==> src/rtl/pipeline_hazard_ctrl_pkg.sv <==
// rtl/pipeline_hazard_ctrl_pkg.sv - shared types and helpers for the pipeline hazard controller
package pipe_ctrl_pkg;

  typedef enum logic [1:0] {
    RUN      = 2'd0,
    MEM_WAIT = 2'd1,
    ERROR    = 2'd2
  } state_e;

  localparam logic [4:0] REG_X0 = 5'd0;

  typedef struct packed {
    logic pc_ena;
    logic if_id_ena;
    logic if_id_flush;
    logic id_ex_ena;
    logic id_ex_flush;
    logic ex_mem_ena;
    logic mem_wb_ena;
  } ctrl_t;

  localparam ctrl_t CTRL_FREEZE = '0;

  // Control word when memory is not holding the pipe: redirect beats load-use,
  // because on a redirect the instruction in ID is wrong-path anyway.
  function automatic ctrl_t run_ctrl(input logic pc_sel, input logic load_use);
    ctrl_t c;
    c.pc_ena      = 1'b1;
    c.if_id_ena   = 1'b1;
    c.if_id_flush = 1'b0;
    c.id_ex_ena   = 1'b1;
    c.id_ex_flush = 1'b0;
    c.ex_mem_ena  = 1'b1;
    c.mem_wb_ena  = 1'b1;
    if (pc_sel) begin
      c.if_id_flush = 1'b1;
      c.id_ex_flush = 1'b1;
    end else if (load_use) begin
      c.pc_ena      = 1'b0;
      c.if_id_ena   = 1'b0;
      c.id_ex_flush = 1'b1;
    end
    return c;
  endfunction

endpackage

==> src/rtl/pipeline_hazard_ctrl_if.sv <==
// rtl/pipeline_hazard_ctrl_if.sv - hazard inputs and pipeline register controls
interface pipeline_hazard_ctrl_if #(
  parameter int CNT_W = 16
);
  logic [4:0]       ID_RS1;
  logic [4:0]       ID_RS2;
  logic             ID_USE_RS1;
  logic             ID_USE_RS2;
  logic [4:0]       EX_RD;
  logic             EX_MEM_READ;
  logic             PC_SEL;
  logic             DMEM_REQ;
  logic             DMEM_READY;
  logic             PC_ENA;
  logic             IF_ID_ENA;
  logic             IF_ID_FLUSH;
  logic             ID_EX_ENA;
  logic             ID_EX_FLUSH;
  logic             EX_MEM_ENA;
  logic             MEM_WB_ENA;
  logic             ERR;
  logic [CNT_W-1:0] STALL_CNT;
  logic [CNT_W-1:0] FLUSH_CNT;

  modport master (
    output ID_RS1, ID_RS2, ID_USE_RS1, ID_USE_RS2, EX_RD, EX_MEM_READ,
           PC_SEL, DMEM_REQ, DMEM_READY,
    input  PC_ENA, IF_ID_ENA, IF_ID_FLUSH, ID_EX_ENA, ID_EX_FLUSH,
           EX_MEM_ENA, MEM_WB_ENA, ERR, STALL_CNT, FLUSH_CNT
  );

  modport slave (
    input  ID_RS1, ID_RS2, ID_USE_RS1, ID_USE_RS2, EX_RD, EX_MEM_READ,
           PC_SEL, DMEM_REQ, DMEM_READY,
    output PC_ENA, IF_ID_ENA, IF_ID_FLUSH, ID_EX_ENA, ID_EX_FLUSH,
           EX_MEM_ENA, MEM_WB_ENA, ERR, STALL_CNT, FLUSH_CNT
  );
endinterface

==> src/rtl/pipeline_hazard_ctrl_sat_counter.sv <==
// rtl/pipeline_hazard_ctrl_sat_counter.sv - saturating event counter
module sat_counter #(
  parameter int W = 16
) (
  input  logic         CLK,
  input  logic         RESET,
  input  logic         INC,
  output logic [W-1:0] CNT
);
  logic [W-1:0] cnt_q;
  logic [W-1:0] cnt_d;

  // Advance on INC but stick at all-ones rather than wrapping
  always_comb begin
    cnt_d = cnt_q;
    if (INC && (cnt_q != '1)) cnt_d = cnt_q + W'(1);
  end

  // Count register
  always_ff @(posedge CLK or posedge RESET) begin
    if (RESET) cnt_q <= '0;
    else       cnt_q <= cnt_d;
  end

  assign CNT = cnt_q;
endmodule

==> src/rtl/pipeline_hazard_ctrl.sv <==
// rtl/pipeline_hazard_ctrl.sv - stall/flush sequencer with memory watchdog and perf counters
module pipeline_hazard_ctrl
  import pipe_ctrl_pkg::*;
#(
  parameter int TIMEOUT_CYCLES = 256,
  parameter int CNT_W          = 16
) (
  input  logic                  CLK,
  input  logic                  RESET,
  pipeline_hazard_ctrl_if.slave hz
);
  localparam int                WAIT_W     = $clog2(TIMEOUT_CYCLES + 1);
  localparam logic [WAIT_W-1:0] WAIT_LIMIT = WAIT_W'(TIMEOUT_CYCLES);

  state_e            state_q, state_d;
  logic [WAIT_W-1:0] wait_q, wait_d;
  ctrl_t             ctrl;
  logic              load_use;
  logic              mem_stall;
  logic              stall_inc;
  logic              flush_inc;
  logic [CNT_W-1:0]  stall_cnt;
  logic [CNT_W-1:0]  flush_cnt;

  // Hazard detection on the current ID/EX/MEM contents
  always_comb begin
    load_use  = hz.EX_MEM_READ && (hz.EX_RD != REG_X0) &&
                ((hz.ID_USE_RS1 && (hz.ID_RS1 == hz.EX_RD)) ||
                 (hz.ID_USE_RS2 && (hz.ID_RS2 == hz.EX_RD)));
    mem_stall = hz.DMEM_REQ && !hz.DMEM_READY;
  end

  // Next state, watchdog count and same-cycle pipeline controls
  always_comb begin
    state_d = state_q;
    wait_d  = wait_q;
    ctrl    = CTRL_FREEZE;
    unique case (state_q)
      RUN: begin
        if (mem_stall) begin
          state_d = MEM_WAIT;
          wait_d  = WAIT_W'(1);
        end else begin
          ctrl = run_ctrl(hz.PC_SEL, load_use);
        end
      end
      MEM_WAIT: begin
        if (!hz.DMEM_READY) begin
          wait_d = wait_q + WAIT_W'(1);
          if (wait_d >= WAIT_LIMIT) state_d = ERROR;
        end else begin
          ctrl    = run_ctrl(hz.PC_SEL, load_use);
          state_d = RUN;
          wait_d  = '0;
        end
      end
      ERROR: begin
        ctrl = CTRL_FREEZE;
      end
      default: begin
        state_d = RUN;
        wait_d  = '0;
      end
    endcase
    if (RESET) ctrl = CTRL_FREEZE;
  end

  // State and watchdog registers
  always_ff @(posedge CLK or posedge RESET) begin
    if (RESET) begin
      state_q <= RUN;
      wait_q  <= '0;
    end else begin
      state_q <= state_d;
      wait_q  <= wait_d;
    end
  end

  // Counter events; cycles spent in ERROR are not pipeline stalls
  always_comb begin
    stall_inc = !ctrl.pc_ena && (state_q != ERROR) && !RESET;
    flush_inc = ctrl.if_id_flush;
  end

  sat_counter #(.W(CNT_W)) u_stall_cnt (
    .CLK   (CLK),
    .RESET (RESET),
    .INC   (stall_inc),
    .CNT   (stall_cnt)
  );

  sat_counter #(.W(CNT_W)) u_flush_cnt (
    .CLK   (CLK),
    .RESET (RESET),
    .INC   (flush_inc),
    .CNT   (flush_cnt)
  );

  assign hz.PC_ENA      = ctrl.pc_ena;
  assign hz.IF_ID_ENA   = ctrl.if_id_ena;
  assign hz.IF_ID_FLUSH = ctrl.if_id_flush;
  assign hz.ID_EX_ENA   = ctrl.id_ex_ena;
  assign hz.ID_EX_FLUSH = ctrl.id_ex_flush;
  assign hz.EX_MEM_ENA  = ctrl.ex_mem_ena;
  assign hz.MEM_WB_ENA  = ctrl.mem_wb_ena;
  assign hz.ERR         = (state_q == ERROR);
  assign hz.STALL_CNT   = stall_cnt;
  assign hz.FLUSH_CNT   = flush_cnt;
endmodule

==> src/flat_wrapper.sv <==
// flat-port wrapper written by rule: the top's interface ports become plain ports
module pipeline_hazard_ctrl_flat import pipe_ctrl_pkg::*;
#(
  parameter int TIMEOUT_CYCLES = 256,
  parameter int CNT_W          = 16
)
  (CLK, RESET, hz_ID_RS1, hz_ID_RS2, hz_ID_USE_RS1, hz_ID_USE_RS2, hz_EX_RD, hz_EX_MEM_READ, hz_PC_SEL, hz_DMEM_REQ, hz_DMEM_READY, hz_PC_ENA, hz_IF_ID_ENA, hz_IF_ID_FLUSH, hz_ID_EX_ENA, hz_ID_EX_FLUSH, hz_EX_MEM_ENA, hz_MEM_WB_ENA, hz_ERR, hz_STALL_CNT, hz_FLUSH_CNT);
  pipeline_hazard_ctrl_if #(.CNT_W(CNT_W)) hz_i ();
  input  logic CLK;
  input  logic RESET;
  input wire logic [$bits(hz_i.ID_RS1)-1:0] hz_ID_RS1;
  input wire logic [$bits(hz_i.ID_RS2)-1:0] hz_ID_RS2;
  input wire logic [$bits(hz_i.ID_USE_RS1)-1:0] hz_ID_USE_RS1;
  input wire logic [$bits(hz_i.ID_USE_RS2)-1:0] hz_ID_USE_RS2;
  input wire logic [$bits(hz_i.EX_RD)-1:0] hz_EX_RD;
  input wire logic [$bits(hz_i.EX_MEM_READ)-1:0] hz_EX_MEM_READ;
  input wire logic [$bits(hz_i.PC_SEL)-1:0] hz_PC_SEL;
  input wire logic [$bits(hz_i.DMEM_REQ)-1:0] hz_DMEM_REQ;
  input wire logic [$bits(hz_i.DMEM_READY)-1:0] hz_DMEM_READY;
  output wire logic [$bits(hz_i.PC_ENA)-1:0] hz_PC_ENA;
  output wire logic [$bits(hz_i.IF_ID_ENA)-1:0] hz_IF_ID_ENA;
  output wire logic [$bits(hz_i.IF_ID_FLUSH)-1:0] hz_IF_ID_FLUSH;
  output wire logic [$bits(hz_i.ID_EX_ENA)-1:0] hz_ID_EX_ENA;
  output wire logic [$bits(hz_i.ID_EX_FLUSH)-1:0] hz_ID_EX_FLUSH;
  output wire logic [$bits(hz_i.EX_MEM_ENA)-1:0] hz_EX_MEM_ENA;
  output wire logic [$bits(hz_i.MEM_WB_ENA)-1:0] hz_MEM_WB_ENA;
  output wire logic [$bits(hz_i.ERR)-1:0] hz_ERR;
  output wire logic [$bits(hz_i.STALL_CNT)-1:0] hz_STALL_CNT;
  output wire logic [$bits(hz_i.FLUSH_CNT)-1:0] hz_FLUSH_CNT;
  assign hz_i.ID_RS1 = hz_ID_RS1;
  assign hz_i.ID_RS2 = hz_ID_RS2;
  assign hz_i.ID_USE_RS1 = hz_ID_USE_RS1;
  assign hz_i.ID_USE_RS2 = hz_ID_USE_RS2;
  assign hz_i.EX_RD = hz_EX_RD;
  assign hz_i.EX_MEM_READ = hz_EX_MEM_READ;
  assign hz_i.PC_SEL = hz_PC_SEL;
  assign hz_i.DMEM_REQ = hz_DMEM_REQ;
  assign hz_i.DMEM_READY = hz_DMEM_READY;
  assign hz_PC_ENA = hz_i.PC_ENA;
  assign hz_IF_ID_ENA = hz_i.IF_ID_ENA;
  assign hz_IF_ID_FLUSH = hz_i.IF_ID_FLUSH;
  assign hz_ID_EX_ENA = hz_i.ID_EX_ENA;
  assign hz_ID_EX_FLUSH = hz_i.ID_EX_FLUSH;
  assign hz_EX_MEM_ENA = hz_i.EX_MEM_ENA;
  assign hz_MEM_WB_ENA = hz_i.MEM_WB_ENA;
  assign hz_ERR = hz_i.ERR;
  assign hz_STALL_CNT = hz_i.STALL_CNT;
  assign hz_FLUSH_CNT = hz_i.FLUSH_CNT;
  pipeline_hazard_ctrl #(.TIMEOUT_CYCLES(TIMEOUT_CYCLES), .CNT_W(CNT_W)) u_core (.CLK(CLK), .RESET(RESET), .hz(hz_i));
endmodule
==> config.mk <==
export PLATFORM = asap7
export DESIGN_NAME = pipeline_hazard_ctrl_flat
export DESIGN_NICKNAME = d
export VERILOG_FILES = /design/src/rtl/pipeline_hazard_ctrl_pkg.sv /design/src/rtl/pipeline_hazard_ctrl_if.sv /design/src/rtl/pipeline_hazard_ctrl_sat_counter.sv /design/src/rtl/pipeline_hazard_ctrl.sv /design/src/flat_wrapper.sv
export SDC_FILE = /design/constraint.sdc
export NUM_CORES = 1
export LEC_CHECK = 0
export BUFFER_PORTS_ARGS = -buffer_cell BUFx2_ASAP7_75t_R
export CORE_MARGIN = 1
export CORE_UTILIZATION = 50
export CORNER = WC
export CTS_CLUSTER_SIZE = 30
export DETAILED_ROUTE_END_ITERATION = 8
export PLACE_DENSITY = 0.78
export REMOVE_ABC_BUFFERS = 1
export SETUP_SLACK_MARGIN = 10.0
export SLEW_MARGIN = 20
export SYNTH_ARGS = -nofsm -noshare
export SYNTH_HDL_FRONTEND = slang
export SYNTH_SLANG_ARGS = --single-unit
==> constraint.sdc <==
# times in ps, capacitances in fF
create_clock -name CLK -period 513 [get_ports CLK]
set_input_delay 25.65 -clock CLK [delete_from_list [all_inputs] [get_ports CLK]]
set_output_delay 25.65 -clock CLK [all_outputs]
set_load 1 [all_outputs]
Yosys cells after proc, flatten, opt, wreduce, memory -nomap -nowiden --
Index checks and enable logic that the tools add are counted.
Word-level totals: bits in registers 43, bits in latches 0, bits in writable memories 0, memory bits (read-only) 0, memories kept 0
Operators by class: $add $sub $neg 3, multipliers 0, divide/modulo/power cells 0, magnitude comparators 1, eq/ne operators 9, shifts and indexed selects 0, muxes and demuxes 16, bitwise gates (word level) 1, reductions and logical operators 17
Operator list (count):
- 16-bit by 1-bit adder with 16-bit output (second input constant) | 2
- 16-bit != test (second input constant) | 2
- 9-bit one-hot mux with 3 select lines | 1
- 7-bit 2-to-1 mux | 3
- 9-bit 2-to-1 mux | 2
- 7-bit one-hot mux with 2 select lines | 1
- 5-bit equality test | 2
- 2-bit 2-to-1 mux | 5
- 9-bit by 1-bit adder with 9-bit output (second input constant) | 1
- 9-bit >= comparator (second input constant) | 1
- 1-bit logical AND | 9
- 2-bit one-hot mux with 3 select lines | 1
- 5-bit nonzero test | 1
- 1-bit logical NOT | 3
- 1-bit 2-to-1 mux | 3
- 3-bit by 2-bit != test with 1-bit output (second input constant) | 1
- 3-bit AND reduction | 1
- 2-bit by 1-bit equality test with 1-bit output (second input constant) | 1
- 2-bit equality test (second input constant) | 1
- 2-bit logical NOT | 1
- 2-bit by 1-bit != test with 1-bit output (second input constant) | 1
- 2-bit != test (second input constant) | 1
- 2-bit AND reduction | 1
- 1-bit logical OR | 1
- 1-bit NOT | 1

Longest topological paths before layout --
Gate-level depths: netlist (run 1).
word-level depth 13, gate-level depth with buffers 8, gate-level depth less buffers 6

By module --
A second synthesis (run 1) with hierarchy kept.
Second synthesis, totals: cells, all modules 266, area total of the unflattened synthesis 38.345 um^2
Modules (own cells, without submodules):
- sat_counter | times used 2, cells an instance 91, area each 13.341 um^2, seq. area each 6.065 um^2
- pipeline_hazard_ctrl | times used 1, cells an instance 84, area each 11.664 um^2, seq. area each 4.170 um^2

Least setup slack after synthesis (run 1) --
No wires, ideal clock.
path kind in2reg, start input port RESET, end register u_core.u_flush_cnt.cnt_q[8] (netlist: u_core.u_flush_cnt.CNT[8]), arrival time 554.6 ps, setup slack -75.8 ps, cell stages on the path 7, buffers on the path 1, path through INVx1 -> AND2x2 -> AND3x1 -> BUFx2 -> OAI21x1 -> OR5x2 -> XNOR2x2
Between the ends: longest elaborated chain between the ends 2
Ends and longest elaborated chain:
- start: declaration | RTL line flat_wrapper.sv:10 | input logic RESET;
- 7-bit 2-to-1 mux | RTL line pipeline_hazard_ctrl.sv:65 | if (RESET) ctrl = CTRL_FREEZE;
- net hz_IF_ID_FLUSH | RTL line flat_wrapper.sv:22 | output wire logic [$bits(hz_i.IF_ID_FLUSH)-1:0] hz_IF_ID_FLUSH;
- 1-bit logical AND | RTL line pipeline_hazard_ctrl_sat_counter.sv:16 | if (INC && (cnt_q != '1)) cnt_d = cnt_q + W'(1);
- end signal: assignment | RTL line pipeline_hazard_ctrl_sat_counter.sv:22 | else cnt_q <= cnt_d;
- end: declaration | RTL line pipeline_hazard_ctrl_sat_counter.sv:10 | logic [W-1:0] cnt_q;
The timed path passes the listed nets, and every way through them passes these cells. A chain may end at the register's enable or synchronous reset.

Worst setup path in the final report (run 1) --
start register u_core.u_stall_cnt.cnt_q[7] (netlist: u_core.u_stall_cnt.CNT[7]), end register u_core.u_stall_cnt.cnt_q[4] (netlist: u_core.u_stall_cnt.CNT[4])
Between the ends: longest elaborated chain between the ends 2
Ends and longest elaborated chain (RTL line):
- start: declaration | pipeline_hazard_ctrl_sat_counter.sv:10
- start signal: assignment | pipeline_hazard_ctrl_sat_counter.sv:22
- 16-bit != test | pipeline_hazard_ctrl_sat_counter.sv:16
- 1-bit logical AND | pipeline_hazard_ctrl_sat_counter.sv:16
Every way passes these cells.

==> impl_metrics.json, run 1 <==
{
  "status": "completed",
  "post-route-util_pct": 66.04,
  "fmax_mhz": 2005,
  "yosys.area.top_type_share_pct": 44.72,
  "ios": 63,
  "chipHeight_microns": 10.54,
  "hold_viol_final": 0,
  "cp_slowest_stage_delay_ps": 110,
  "ir_worst_vdd_v": 0.001519,
  "critPathSlowestCell": "DFFASRHQNx1",
  "slew_headroom_pct": 30.02,
  "synthFlopType": "DFFASRHQNx1",
  "grt_overflow": 0,
  "drc": 0,
  "skew_ps": 9.411,
  "crit_path_end_kind": "register",
  "cp_max_fo": 14,
  "finalSetupViolCount": 0,
  "seq_power_share_pct": 39.0,
  "dp_hpwl_microns": 537.9,
  "synth_area_leaders": "DFFASRHQNx1 45%, XNOR2x2 12%, INVx1 5.4%, OAI21x1 5.1%, OR3x1 4.3%",
  "cts_num_sinks": 43,
  "finalCritPeriodShare_pct": 97.22,
  "ys_ff_latch": 43,
  "synth_common_cells": "45 x INVx1, 43 x DFFASRHQNx1, 27 x XNOR2x2, 18 x OR3x1, 16 x OAI21x1",
  "area_growth_pct": 28.56,
  "crit_buf_inv": 1,
  "yosysWarnings": 1,
  "numCtsBuffers": 5,
  "finalPower_mw": 0.2133,
  "start_kind": "register",
  "ant_nets": 0,
  "die_area_sq_um": 111.0,
  "place_congestion": 0.5491,
  "wl_per_cell_microns": 1.519,
  "multi_input_comb_area_sq_um": 17.38,
  "die_w_microns": 10.54,
  "grt_pass1_wl_microns": 1098,
  "first_global_vias": 2531,
  "power.internal_mw": 0.1413,
  "port_buffers": 62,
  "final_nets": 403,
  "vias_per_cell": 5.982,
  "synth.avg_cell_area_sq_um": 0.1464,
  "wirelength_microns": 673,
  "fill_cells": 411,
  "ys_types": 31,
  "worstPathCellList": "OR4x1, OR3x1, OA211x2, AOI22x1, BUFx3, OR5x1, XNOR2x2",
  "cap_violations": 0,
  "firstDrtPassIters": 2,
  "dpl_cell_area_sq_um": 45.34,
  "p_per_area_nw_per_um2": 4552,
  "cp_data_arrival_time_ps": 552,
  "yosysMostFrequentCell": "INVx1",
  "synth_async_sr_flop_share_pct": 100.0,
  "pwr-share-comb_pct": 40.7,
  "hp-class": "primary input to async pin",
  "dr_total_vias": 2650,
  "switchingPower_mw": 0.07151,
  "rsz0062_at_grt": "yes",
  "clk_latency_ps": 81,
  "leakagePower_nw": 494.7,
  "max_slew.worst_pin.slew_ps": 223.9,
  "clockPowerShare_pct": 20.3,
  "syn_inst": 249,
  "rows": 31,
  "first_iter_violations": 36,
  "cp.required_ps": 566,
  "synthesis.area_sq_um": 36.45,
  "grt_max_degree": 34,
  "final_max_slew_viol_count": 0,
  "route.m4.wl_microns": 85,
  "path_class": "register to register",
  "area.sequential_sq_um": 16.30,
  "min_period_ps": 498.7,
  "core_sq_um": 70.96,
  "clk_path_buf_depth": 2,
  "cts-root-buf": "BUFx2",
  "yosys.area.top_type": "DFFASRHQNx1",
  "cts_tree": "built",
  "diodes": 0,
  "cts.clk_slew.worst_paths_ps": 59,
  "finalInstanceArea_sq_um": 46.86,
  "switching_share_pct": 33.52,
  "layout-drive-gt1-share_pct": 43.83,
  "initial_core_util_pct": 51.37,
  "grt_util_all_layers_pct": 7.584,
  "wl_m3_microns": 326,
  "htreeDepth": 2,
  "wl_m2_microns": 238,
  "ys_seq_area_share_pct": 44.72,
  "cpLargestDelayFamily": "simple AND/OR/NAND/NOR gates"
}
==> worst paths after layout <==
path / from / end / slack, ps / cells after the start
setup / recovery: u_core.u_stall_cnt.CNT[7]$_DFFE_PP0P_ / u_core.u_stall_cnt.CNT[4]$_DFFE_PP0P_ / 14 / 7
min in group CLK: hz_PC_SEL / u_core.u_flush_cnt.CNT[15]$_DFFE_PP0P_ / 14 / 4
hold / removal: RESET / u_core.state_q[1]$_DFFE_PP0P_ / 6 / 4
max in group asynchronous: RESET / u_core.u_stall_cnt.CNT[3]$_DFFE_PP0P_ / 399 / 4
setup reg to reg: u_core.u_stall_cnt.CNT[7]$_DFFE_PP0P_ / u_core.u_stall_cnt.CNT[4]$_DFFE_PP0P_ / 14 / 7
hold reg to reg: u_core.u_flush_cnt.CNT[15]$_DFFE_PP0P_ / u_core.u_flush_cnt.CNT[15]$_DFFE_PP0P_ / 86 / 1
==> routing by layer <==
| layer | part of all wire (%) | vias to the layer above | global-route usage, % |
|---|---|---|---|
| M6 | 0 | 0 | 0 |
| M5 | 3.4 | 0 | 2.356 |
| M7 | 0 | - | 0 |
| M3 | 48 | 165 | 15.25 |
| M1 | - | 1031 | - |
| M2 | 35 | 1426 | 16.25 |
| M4 | 13 | 28 | 3.249 |
==> worst reg2reg max path: stages (launching register included) <==
cell and delay (ps):
DFFASRHQNx1 110, OR4x1 78, OR3x1 63, OA211x2 57, AOI22x1 23, BUFx3 55, OR5x1 51, XNOR2x2 35
==> flip-flops by register name (all words and copies together) (netlist names) <==
signal / cells
u_core.u_flush_cnt.CNT: 16
u_core.u_stall_cnt.CNT: 16
u_core.wait_q: 9
u_core.state_q: 2
==> logic make-up after synthesis <==
family                    after synthesis  synth area share [%]
and+or+nand+nor                        71                 18.84
buffers and inverters                  54                 7.480
AOI/OAI and AO/OA                      47                 14.08
DFF                                    43                 44.72
xor gates and xnor gates               33                 14.76
other                                   1                0.1200
==> cell type report <==
type	count	share of cell area (%)
multi-input cells	151	37.09
flip-flops and latches	43	34.79
repair buffers	91	14.34
inverters	45	4.231
tie cells	43	4.014
well taps	62	3.858
clock buffers	8	1.680
==> placed cells by master, fill, tap and decap left out <==
cell type / count
AOI22x1: 1
OAI21x1: 16
OA21x2: 10
INVx2: 1
OA211x2: 3
BUFx6f: 1
OR3x2: 4
AO32x1: 2
AND3x1: 2
OR3x1: 18
AND2x4: 1
OR4x2: 5
NOR3x1: 1
NOR2x1: 5
OR4x1: 5
AND2x2: 12
AOI211x1: 1
XNOR2x2: 27
BUFx8: 2
NAND2x1: 5
OR5x1: 6
DFFASRHQNx1: 43
OR5x2: 1
AOI21x1: 1
AO22x1: 2
OR2x2: 4
AND4x1: 2
XNOR2x1: 6
BUFx2: 95
INVx1: 44
BUFx3: 1
AO21x1: 11
TIEHIx1: 43
==> power groups by stage <==
| stage | clock [mW] | sequential (mW) | combinational [mW] |
|---|---|---|---|
| 6_report | 0.0432 | 0.0832 | 0.0868 |
| 5_1_grt | 0.0458 | 0.0841 | 0.0916 |
| 4_1_cts | 0.0437 | 0.0834 | 0.0852 |
| 3_5_place_dp | 0 | 0.0854 | 0.0827 |
| 3_3_place_gp | 0 | 0.0850 | 0.0816 |
| 2_1_floorplan | 0 | 0.0912 | 0.0457 |
==> repair_timing <==
item	4_1_cts	5_1_grt
endpoints found under the hold margin	10	0
setup buffers	3	6
endpoints found under the setup margin	9	16
hold buffers	1	0
pin swaps	1	1
gates resized for setup	0	0
==> stage by stage <==
step,worst slack (ps),std cells,hold slack [ps],TNS [ps]
finish,14.27,443,6.136,0
floorplan,-98.74,282,69.74,-1636
global placement,15.50,425,78.50,0
CTS,11.76,437,5.750,0
detailed placement,6.489,425,80.18,0
global route,5.426,443,2.354,0
Power figures use the tool's default switching activity.
==> run 2: changes to the inputs <==
--- a/config.mk
+++ b/config.mk
@@ -5,14 +5,14 @@
 export SDC_FILE = /design/constraint.sdc
 export NUM_CORES = 1
 export LEC_CHECK = 0
-export BUFFER_PORTS_ARGS = -buffer_cell BUFx2_ASAP7_75t_R
+export BUFFER_PORTS_ARGS = -buffer_cell BUFx4_ASAP7_75t_R
+export CORE_ASPECT_RATIO = 1.25
 export CORE_MARGIN = 1
 export CORE_UTILIZATION = 50
 export CORNER = WC
 export CTS_CLUSTER_SIZE = 30
 export DETAILED_ROUTE_END_ITERATION = 8
 export PLACE_DENSITY = 0.78
-export REMOVE_ABC_BUFFERS = 1
 export SETUP_SLACK_MARGIN = 10.0
 export SLEW_MARGIN = 20
 export SYNTH_ARGS = -nofsm -noshare
==> run 2 against run 1 <==
Sequential power up 1%. Combinational power up 6.7%. Power up 3.1%. First-iteration DRC count down 11%. Clock-buffer cell count down 1. Sequential share of layout area down 1.3 points. Worst setup slack better by 5.9 ps.
==> impl_metrics.json, run 2 (synthesis results as in run 1) <==
{
  "die_w_microns": 9.636,
  "dp_worst_setup_slack_ps": 19.14,
  "firstDrtPassIters": 3,
  "final_max_slew_viol_count": 0,
  "grt_max_degree": 34,
  "ir_worst_vdd_v": 0.001254,
  "use_m4_pct": 2.572,
  "diodes": 0,
  "core_sq_um": 71.44,
  "p_per_area_nw_per_um2": 4519,
  "worstPathCellList": "OR4x2, OR5x1, OR3x2, OAI21x1, BUFx3, OR3x2, XNOR2x1",
  "critPathSlowestCell": "DFFASRHQNx1",
  "layout_commonest_cell": "BUFx4",
  "dr_total_vias": 2558,
  "status": "completed",
  "fill_cells": 388,
  "layout-drive-gt1-share_pct": 43.24,
  "area_growth_pct": 33.48,
  "cts_tree": "built",
  "finalCritPeriodShare_pct": 96.06,
  "grt_pass1_wl_microns": 1084,
  "post-route-util_pct": 68.10,
  "initial_core_util_pct": 51.02,
  "max_slew.worst_pin.slew_ps": 216.3,
  "fmax_mhz": 2029,
  "cts.clk_slew.worst_paths_ps": 59,
  "rsz0062_at_grt": "yes",
  "hp-class": "primary input to async pin",
  "cts-root-buf": "BUFx2",
  "grt_overflow": 0,
  "use_m3_pct": 15.79,
  "htreeDepth": 2,
  "grt_util_all_layers_pct": 7.485,
  "final_cell_mix": "62 x BUFx4, 44 x INVx1, 43 x DFFASRHQNx1, 43 x TIEHIx1, 28 x BUFx2",
  "wirelength_microns": 656,
  "min_period_ps": 492.8,
  "cp_max_fo": 7,
  "cp.required_ps": 565,
  "rrSetupSlack_ps": 20,
  "cap_violations": 0,
  "slew_headroom_pct": 32.42,
  "use_m2_pct": 15.67,
  "skew_ps": 9.004,
  "reg2reg_depth": 7,
  "cp_data_arrival_time_ps": 545,
  "wl_per_cell_microns": 1.468,
  "leakagePower_nw": 558.3,
  "hold_viol_final": 0,
  "ant_nets": 0,
  "crit_path_end_kind": "register",
  "finalSetupViolCount": 0,
  "cp_slowest_stage_delay_ps": 103,
  "clk_path_buf_depth": 2,
  "rows": 35,
  "first_iter_violations": 32,
  "dp_hpwl_microns": 529.1,
  "die_area_sq_um": 111.2,
  "chipHeight_microns": 11.55,
  "r2r-start": "u_core.u_flush_cnt.CNT[2]$_DFFE_PP0P_",
  "vias_per_cell": 5.723,
  "top_usage_layer": "M3",
  "numCtsBuffers": 5,
  "cpMostUsedCell": "OR3x2",
  "path_class": "register to register",
  "clk_latency_ps": 81,
  "port_buffers": 62,
  "drc": 0,
  "worst_slack_ps": 20.22,
  "ios": 63,
  "final_nets": 400,
  "first_global_vias": 2504,
  "place_congestion": 0.5490,
  "rr_endpoint": "u_core.u_flush_cnt.CNT[5]$_DFFE_PP0P_",
  "start_kind": "register",
  "cts_num_sinks": 43
}
[run 2: changes by cell type in the layout (fill, tap and decap cells not counted), sizes merged]
cell  before  now
BUF       99   95
[run 2: worst max path at each step]
stage	slack, ps	start	cells after the start	end
2_1_floorplan	-22	u_core.u_flush_cnt.CNT[1]$_DFFE_PP0P_	7	u_core.u_flush_cnt.CNT[5]$_DFFE_PP0P_
3_3_place_gp	30	u_core.u_flush_cnt.CNT[3]$_DFFE_PP0P_	7	u_core.u_flush_cnt.CNT[12]$_DFFE_PP0P_
3_5_place_dp	19	u_core.u_flush_cnt.CNT[3]$_DFFE_PP0P_	7	u_core.u_flush_cnt.CNT[12]$_DFFE_PP0P_
4_1_cts	12	u_core.u_flush_cnt.CNT[2]$_DFFE_PP0P_	7	u_core.u_flush_cnt.CNT[12]$_DFFE_PP0P_
5_1_grt	8	u_core.u_flush_cnt.CNT[3]$_DFFE_PP0P_	7	u_core.u_flush_cnt.CNT[2]$_DFFE_PP0P_
6_report	20	u_core.u_flush_cnt.CNT[2]$_DFFE_PP0P_	7	u_core.u_flush_cnt.CNT[5]$_DFFE_PP0P_
[run 2: cell type report]
class	count	area [sq um]	area share, %
Multi-Input combinational cell	151	17.38	35.72
Sequential cell	43	16.30	33.50
Timing Repair Buffer	88	8.325	17.11
Tap cell	70	2.041	4.195
Inverter	45	1.983	4.076
Tie cell	43	1.881	3.866
Clock buffer	7	0.7436	1.528
[run 2: critical path, delay by kind of cell (launching register included)]
| kind | cells | cell delay [ps] |
|---|---|---|
| compound gates | 1 | 28 |
| xor+xnor | 1 | 33 |
| buf+inv | 1 | 41 |
| simple gates | 4 | 258 |
| flops | 1 | 103 |
[run 2: repair_timing]
| item | CTS | global route |
|---|---|---|
| gates resized for setup | 0 | 2 |
| hold buffers | 2 | 0 |
| endpoints found under the setup margin | 0 | 13 |
| endpoints found under the hold margin | 10 | 0 |
| setup buffers | 0 | 6 |
[run 2: through the flow]
step                hold WS [ps]  TNS [ps]  std cells  total power [mW]  area (sq um)
floorplan                  66.10    -143.4        291            0.1385         38.36
global placement           63.80         0        432            0.1735         47.28
detailed placement         65.51         0        432            0.1747         47.28
CTS                        15.69         0        441            0.2173         48.17
global route               13.52         0        447            0.2284         48.65
finish                     17.02         0        447            0.2199         48.65
[run 2: per-layer routing]
metal / vias to the layer above / routed length, microns
M1: 1021 / -
M2: 1400 / 235
M4: 28 / 64
M7: - / 0
M3: 109 / 331
M5: 0 / 24
M6: 0 / 0
[run 2: where the power goes]
group	internal, mW	switching, mW	total, mW
clock	0.0194	0.0237	0.0430
sequential	0.0758	0.00839	0.0843
combinational	0.0539	0.0382	0.0926
total	0.149	0.0703	0.220
==> run 3: changes to the inputs <==
--- a/config.mk
+++ b/config.mk
@@ -12,6 +12,7 @@
 export CORNER = WC
 export CTS_CLUSTER_SIZE = 30
 export DETAILED_ROUTE_END_ITERATION = 8
+export MAX_ROUTING_LAYER = M5
 export PLACE_DENSITY = 0.78
 export SETUP_SLACK_MARGIN = 10.0
 export SLEW_MARGIN = 20
==> run 3 against run 2 <==
Clock skew is 3.8 ps higher. Non-clock buffer count down 3. Sequential share of layout area rose by 0.30 points. Global-route usage grew 2.1 points. Hold slack worse by 6.4 ps. Worst setup slack got worse by 4.5 ps. Power decreased by 4.4%. Combinational power shrank 2%. Utilization fell by 0.61 points.
==> impl_metrics.json, run 3 (synthesis results as in run 1) <==
{
  "crit_path_end_kind": "register",
  "leakagePower_nw": 549.7,
  "clk_latency_ps": 84,
  "crit_buf_inv": 1,
  "fmax_mhz": 2011,
  "final_max_slew_viol_count": 0,
  "die_w_microns": 9.636,
  "cts.clk_slew.worst_paths_ps": 67,
  "numCtsBuffers": 5,
  "worst_slack_ps": 15.76,
  "grt_pass1_wl_microns": 1065,
  "cts_tree": "built",
  "htreeDepth": 2,
  "cpLargestDelayFamily": "simple AND/OR/NAND/NOR gates",
  "rsz0062_at_grt": "yes",
  "hp-class": "primary input to async pin",
  "ir_worst_vdd_v": 0.001308,
  "cts-root-buf": "BUFx2",
  "layout-drive-gt1-share_pct": 42.78,
  "initial_core_util_pct": 51.02,
  "first_iter_violations": 46,
  "grt_max_degree": 34,
  "core_sq_um": 71.44,
  "area_growth_pct": 32.28,
  "clk_path_buf_depth": 2,
  "grt_overflow": 0,
  "wl_m3_microns": 319,
  "max_slew.worst_pin.slew_ps": 212.2,
  "cp_max_fo": 7,
  "path_class": "register to register",
  "rows": 35,
  "port_buffers": 62,
  "ant_nets": 0,
  "place_congestion": 0.5790,
  "cp.required_ps": 564,
  "die_area_sq_um": 111.2,
  "worstPathCellList": "OR4x2, OR5x1, OR3x2, OAI21x1, BUFx3, OR3x2, XNOR2x1",
  "chipHeight_microns": 11.55,
  "dp_worst_setup_slack_ps": 16.54,
  "wirelength_microns": 646,
  "ios": 63,
  "final_cells": 444,
  "layout_commonest_cell": "BUFx4",
  "first_global_vias": 2482,
  "cap_violations": 0,
  "finalSetupViolCount": 0,
  "wl_m2_microns": 238,
  "route.m4.wl_microns": 61,
  "cpMostUsedCell": "OR3x2",
  "slew_headroom_pct": 33.68,
  "vias_per_cell": 5.696,
  "hold_viol_final": 0,
  "dp_hpwl_microns": 519.4,
  "fill_cells": 389,
  "critPathSlowestCell": "DFFASRHQNx1",
  "cts_num_sinks": 43,
  "final_nets": 397,
  "p_per_area_nw_per_um2": 4360,
  "diodes": 0,
  "firstDrtPassIters": 4,
  "status": "completed",
  "hold_slack_ps": 10.65,
  "skew_ps": 12.76,
  "start_kind": "register",
  "cp_slowest_stage_delay_ps": 105,
  "finalCritPeriodShare_pct": 96.93,
  "final_cell_mix": "62 x BUFx4, 44 x INVx1, 43 x DFFASRHQNx1, 43 x TIEHIx1, 27 x XNOR2x2",
  "drc": 0,
  "place_inst": 432,
  "dr_total_vias": 2529,
  "wl_per_cell_microns": 1.455,
  "cp_data_arrival_time_ps": 549,
  "min_period_ps": 497.2,
  "grt_util_all_layers_pct": 9.593
}
[run 3: cell types whose count changed in the layout (fill, tap and decap cells not counted)]
| cell | previous run | this run |
|---|---|---|
| BUFx2 | 28 | 25 |
| BUFx10 | 1 | 0 |
| BUFx8 | 1 | 0 |
| INVx3 | 0 | 1 |
| INVx4 | 0 | 1 |
[run 3: timing repair]
item | CTS | global route
endpoints found under the setup margin | 3 | 12
hold buffers | 2 | 0
gates resized for setup | 0 | 2
pin swaps | 0 | 3
endpoints found under the hold margin | 10 | 0
setup buffers | 1 | 2
[run 3: final cells by class]
cell class / count / area, sq um / area share (%)
clock inverter: 2 / 0.1604 / 0.3326
sequential: 43 / 16.30 / 33.81
inverter: 45 / 1.983 / 4.112
tap: 70 / 2.041 / 4.233
timing repair buffer: 85 / 8.106 / 16.81
clock buffer: 5 / 0.3645 / 0.7560
tie: 43 / 1.881 / 3.901
multi-input combinational: 151 / 17.38 / 36.04
[run 3: power by group]
group	internal [mW]	switching, mW	leakage, nW
registers	0.0758	0.00888	94.1
clock network	0.00939	0.0253	7.19
logic	0.0528	0.0375	448
[run 3: path summary, 6_finish.rpt]
path | endpoint | slack, ps | cells past startpoint | start
setup / recovery | u_core.u_flush_cnt.CNT[5]$_DFFE_PP0P_ | 16 | 7 | u_core.u_flush_cnt.CNT[2]$_DFFE_PP0P_
hold / removal | u_core.wait_q[6]$_DFFE_PP0P_ | 11 | 4 | RESET
setup reg to reg | u_core.u_flush_cnt.CNT[5]$_DFFE_PP0P_ | 16 | 7 | u_core.u_flush_cnt.CNT[2]$_DFFE_PP0P_
hold reg to reg | u_core.u_flush_cnt.CNT[15]$_DFFE_PP0P_ | 85 | 1 | u_core.u_flush_cnt.CNT[15]$_DFFE_PP0P_
max in group asynchronous | u_core.u_flush_cnt.CNT[4]$_DFFE_PP0P_ | 324 | 5 | RESET
min in group CLK | u_core.u_flush_cnt.CNT[15]$_DFFE_PP0P_ | 16 | 4 | hz_PC_SEL
[run 3: through the flow]
step | cell area (sq um) | total power, mW | setup TNS, ps | util [%]
global route | 48.22 | 0.2180 | 0 | 67.49
finish | 48.22 | 0.2102 | 0 | 67.49
detailed placement | 47.28 | 0.1744 | 0 | 66.18
global placement | 47.28 | 0.1735 | 0 | 66.18
floorplan | 38.36 | 0.1385 | -143.4 | -
CTS | 48.03 | 0.2092 | 0 | 67.22
[run 3: routing by layer]
metal	part of all wire (%)	global-route usage (%)
M2	37	15.57
M3	49	15.35
M4	9.4	2.194
M5	4.2	2.801
M6	0	-
M7	0	-
[run 3: worst register-to-register path: stages, from the launching register on]
cell         delay (ps)
DFFASRHQNx1         105
OR4x2                75
OR5x1                78
OR3x2                68
OAI21x1              28
BUFx3                41
OR3x2                38
XNOR2x1              32
